### config.mk
export PLATFORM = ihp-sg13g2
export DESIGN_NAME = shift_register_4bit_left
export DESIGN_NICKNAME = d
export VERILOG_FILES = /design/src/rtl/shiftreg_pkg.sv /design/src/rtl/shiftreg_dff_cell.sv /design/src/rtl/shift_register_4bit_left.sv
export SDC_FILE = /design/constraint.sdc
export NUM_CORES = 1
export LEC_CHECK = 0
export BUFFER_PORTS_ARGS = -buffer_cell sg13g2_buf_2
export CORE_AREA = 17 17 80 83
export DETAILED_ROUTE_END_ITERATION = 10
export DIE_AREA = 0 0 97 100
export PLACE_DENSITY = 0.3
export SYNTH_ARGS = -nofsm -noshare
export SYNTH_HDL_FRONTEND = slang
export SYNTH_SLANG_ARGS = --single-unit
### constraint.sdc
create_clock -name clockpulse -period 0.8 [get_ports clockpulse]
set_clock_uncertainty 0.05 [all_clocks]
set_input_delay 0.04 -clock clockpulse [delete_from_list [all_inputs] [get_ports clockpulse]]
set_output_delay 0.04 -clock clockpulse [all_outputs]
set_load 0.02 [all_outputs]
### src/rtl/shiftreg_pkg.sv
// Shared constants and helpers for the left-shifting register.
// Build option: define SHIFTREG_PRESET_EN to enable the parallel-load path.
package shiftreg_pkg;

    localparam int DEFAULT_WIDTH = 4;

    localparam logic [DEFAULT_WIDTH-1:0] RESET_VALUE = '0;

    typedef enum logic {
        MODE_SHIFT = 1'b0,
        MODE_LOAD  = 1'b1
    } mode_e;

    function automatic mode_e select_mode(input logic load_req);
        return load_req ? MODE_LOAD : MODE_SHIFT;
    endfunction

endpackage

### src/rtl/shiftreg_dff_cell.sv
// Single-bit D flip-flop with asynchronous active-high clear.
// Provides true and complemented outputs.
module shiftreg_dff_cell
    import shiftreg_pkg::*;
(
    input  logic clk,
    input  logic clear,
    input  logic d,
    output logic q,
    output logic qn
);

    logic q_q;

    always_ff @(posedge clk or posedge clear) begin
        if (clear) begin
            q_q <= RESET_VALUE[0];
        end else begin
            q_q <= d;
        end
    end

    assign q  = q_q;
    assign qn = ~q_q;

endmodule

### src/rtl/shift_register_4bit_left.sv
// Left-shifting register: serialInput enters bit 0, MSB is discarded.
// Parallel load is present only when SHIFTREG_PRESET_EN is defined.
module shift_register_4bit_left
    import shiftreg_pkg::*;
#(
    parameter int WIDTH = DEFAULT_WIDTH
) (
    input  logic             clockpulse,
    input  logic             clear,
    input  logic             serialInput,
    input  logic             enablePreset,
    input  logic [WIDTH-1:0] preset,
    output logic [WIDTH-1:0] out,
    output logic [WIDTH-1:0] notout
);

    logic [WIDTH-1:0] q_vec;
    logic [WIDTH-1:0] qn_vec;
    mode_e            load_mode;

`ifdef SHIFTREG_PRESET_EN
    assign load_mode = select_mode(enablePreset);
`else
    // Load controls are kept on the interface but have no effect in this build.
    logic unused_load_ports;
    assign unused_load_ports = ^{enablePreset, preset};
    assign load_mode         = MODE_SHIFT;
`endif

    genvar gi;
    generate
        for (gi = 0; gi < WIDTH; gi++) begin : g_bit
            logic shift_src;
            logic bit_d;

            if (gi == 0) begin : g_lsb
                assign shift_src = serialInput;
            end else begin : g_upper
                assign shift_src = q_vec[gi-1];
            end

            // Unselected source never reaches the flop, so X on it cannot leak.
            always_comb begin
                bit_d = shift_src;
                if (load_mode == MODE_LOAD) begin
                    bit_d = preset[gi];
                end
            end

            shiftreg_dff_cell u_cell (
                .clk   (clockpulse),
                .clear (clear),
                .d     (bit_d),
                .q     (q_vec[gi]),
                .qn    (qn_vec[gi])
            );
        end
    endgenerate

    assign out    = q_vec;
    assign notout = qn_vec;

endmodule

# Word level (Yosys, flattened, before mapping)
# Index checks and enable logic that the tools add are counted.
[op_classes] bitwise=4
[ops] operator="$not 1->1" count=4
[totals] out_inout_bits=8 ff_bits=4

# Depth between registers and ports, before layout
[depth] ltp_word=1 depth_mapped=2 depth_no_buf=1

# Cells and area by module
# From an unflattened synthesis, not the netlist that was laid out.
[hier_totals] cells_unflattened=15 hier_area_um2=275.8
[by_module_without_submodules] mod="shiftreg_dff_cell" cells_per_inst=3 area_per_inst_um2=63.5 n_inst=4
[by_module_without_submodules] mod="shift_register_4bit_left" cells_per_inst=3 area_per_inst_um2=21.8 n_inst=1

# Least setup slack after synthesis
# No wires, ideal clock.
[synth_path] path_kind="flip-flop to output port" from="register g_bit[0].u_cell.q_q" to="output notout[0]" n_path_buf=1 slack_ps=414 arrival_ps=296 t_required_ps=710 stages_incl_launch_ff=3 path_cell_list="dfrbpq_1 inv_2 buf_1"
[synth_between] elab_chain_cells=1
[synth_rtl] item="start, declared" line="shiftreg_dff_cell.sv:13" text="logic q_q;"
[synth_rtl] item="start signal, assigned" line="shiftreg_dff_cell.sv:17" text="q_q <= RESET_VALUE[0];"
[synth_rtl] item="$not 1->1" line="shiftreg_dff_cell.sv:24" text="assign qn = ~q_q;"
[synth_rtl] item="end, declared" line="shift_register_4bit_left.sv:14" text="output logic [WIDTH-1:0] notout"
# No other way between the ends.

# Worst setup path in the final report
[layout_path] from="register g_bit[1].u_cell.q_q" to="output notout[1]"
[layout_between] elab_chain_cells=1
[layout_rtl] item="start, declared" line="shiftreg_dff_cell.sv:13"
[layout_rtl] item="start signal, assigned" line="shiftreg_dff_cell.sv:17"
[layout_rtl] item="$not 1->1" line="shiftreg_dff_cell.sv:24"
# No other way between the ends.

==> flow_metrics.tcl <==
set metrics [dict create \
    h-tree-depth 1 \
    fillCellCount 286 \
    n_tap_cell 0 \
    path_class "flip-flop to output pin" \
    io-pin-count 16 \
    multi_input_area_um2 0 \
    start_util_pct 7.69 \
    use_metal4_pct 0 \
    grt_overflow 0 \
    synth_top_area_cell "dfrbpq_1" \
    critPathCaptureType "output pin" \
    multi_input_comb_cells 0 \
    ys_ff_latch 4 \
    grt_pass1_vias 114 \
    synth_xor_area_share_pct 0 \
    drtIter0Drc 4 \
    rsz0062_at_grt "no" \
    worst_pin_slew_ns 0.0623 \
    port_buffers 10 \
    antenna_found_initial 0 \
    maxSlewHeadroom_pct 97.5 \
    status "complete, no violations" \
    layout-drive-gt1-share_pct 78.3 \
    place_congestion 0.452 \
    drv_cap 0 \
    hold_slack_ns 0.0826 \
    postRouteAntennaNets 0 \
    clk_transition_reported_paths_ns 0.03 \
    grt_max_degree 5 \
    routed_via_density 4.26 \
    syn_area_per_cell_um2 17.1 \
    clk_latency_ns 0.13 \
    yosys.area.top_type_share_pct 67.5 \
    design_area_um2 367 \
    worstHoldPathType "input pin to asynchronous set/reset pin" \
    routed_wl_um 504 \
    clock_sinks 4 \
    synth_compound_area_share_pct 0 \
    cts_tree "built" \
    critPathLaunchType "flip-flop" \
    yosys-top-cells-area "dfrbpq_1, buf_1, inv_2" \
    areaGrowthSynthToFinish_pct 26.3 \
    drt-wirelength-per-cell_um 21.9 \
    worstPathRequired_ns 0.71 \
    tns_ns 0 \
    p_leak_uw 0.215 \
    cts_buffers 3 \
    crit_chain "inv_2, buf_2" \
    die_h_um 100 \
    gr-usage-metal2_pct 1.44 \
    layout_common_cells "buf_2, inv_2, dfrbpq_1" \
    worst-endpoint-arrival_ns 0.45 \
    ys_seq_area_share_pct 67.5 \
    die_w_um 97 \
    fmax_mhz 1850 \
    finalCritPeriodShare_pct 67.6 \
    max_stage_delay_ns 0.20 \
    synth_mux_area_share_pct 0 \
    drv_slew 0 \
    cp_num_buf_inv 2 \
    cp_max_fo 3 \
    dieArea_um2 9700 \
    syn_area_um2 290 \
    dr_total_vias 98 \
    drc 0 \
    cts-root-buf "buf_2" \
    metal3_usage_pct 2.24 \
    final_nets 33 \
    synth_simple_gate_area_share_pct 0 \
    setup_violations 0 \
    syn_nets 25 \
    fanout_violations 0 \
    drtPass1Iterations 2 \
    synth_comb_area_leader "buffers and inverters" \
    syn_inst 17 \
    place_area_um2 323 \
    grt_pass1_wl_um 784 \
    grt-busiest-layer "Metal3" \
    cts_setup_buffers 0 \
    period_minus_slack_ns 0.541 \
    final_common_cell "buf_2" \
    grtUsageTotal_pct 0.958 \
    ys.warnings.count 1 \
    rows 16 \
    clock_path_buffers 2 \
    ys_types 3 \
    crit_family "flip-flops" \
    worst_ir_drop_vdd_v 0.00154 \
    coreArea_um2 3770 \
    cellPowerDensity_nw_per_um2 1190 \
    diodes 0 \
    largest_reg_flops 4 \
    finalHoldViolations 0 \
    cp_slowest_cell "dfrbpq_1" \
]
cell type report:
| cell class | count | area (µm²) | share of cell area, % |
|---|---|---|---|
| Clock buffer | 3 | 27.2 | 7.43 |
| Inverter | 5 | 36.3 | 9.90 |
| Sequential cell | 4 | 196 | 53.5 |
| Timing Repair Buffer | 11 | 107 | 29.2 |
power by group:
| part | switching, µW | internal [µW] | total, µW |
|---|---|---|---|
| registers | 4.25 | 274 | 278 |
| logic | 21.3 | 16.7 | 38.0 |
| clock network | 45.7 | 73.0 | 119 |
Yosys cell counts:
cell	number
buf_1	8
dfrbpq_1	4
inv_2	5
final timing paths:
path                                         from                end  slack, ns  cells after the start
worst max-delay path            g_bit[1].u_cell.q          notout[1]       0.26                      2
worst min-delay path                        clear  g_bit[1].u_cell.q       0.08                      2
worst max register to register  g_bit[1].u_cell.q  g_bit[2].u_cell.q       0.43                      0
worst min register to register  g_bit[2].u_cell.q  g_bit[3].u_cell.q       0.17                      0
max in group asynchronous                   clear  g_bit[2].u_cell.q       0.60                      2
min in group clockpulse         g_bit[2].u_cell.q  g_bit[3].u_cell.q       0.17                      0
logic make-up after synthesis:
family | after synthesis
buffers and inverters | 13
flip-flops | 4
stage by stage:
step	total power, µW	setup WS, ns	instances	utilization (%)
6_report	435	0.259	23	9.71
5_1_grt	458	0.218	23	9.71
4_1_cts	442	0.246	23	9.71
3_5_place_dp	316	0.397	19	8.56
3_3_place_gp	316	0.402	19	8.56
2_1_floorplan	304	0.414	17	-
routing by layer:
metal,wire [µm],part of all wire [%],up-vias
Metal1,-,-,54
Metal2,208,41,44
Metal3,296,59,0
Metal4,0,0,0
Metal5,0,0,-
timing repair:
item	4_1_cts	5_1_grt
resized for setup	0	0
hold buffers	1	0
endpoints found under the hold margin	1	0
Power figures use the tool's default switching activity.
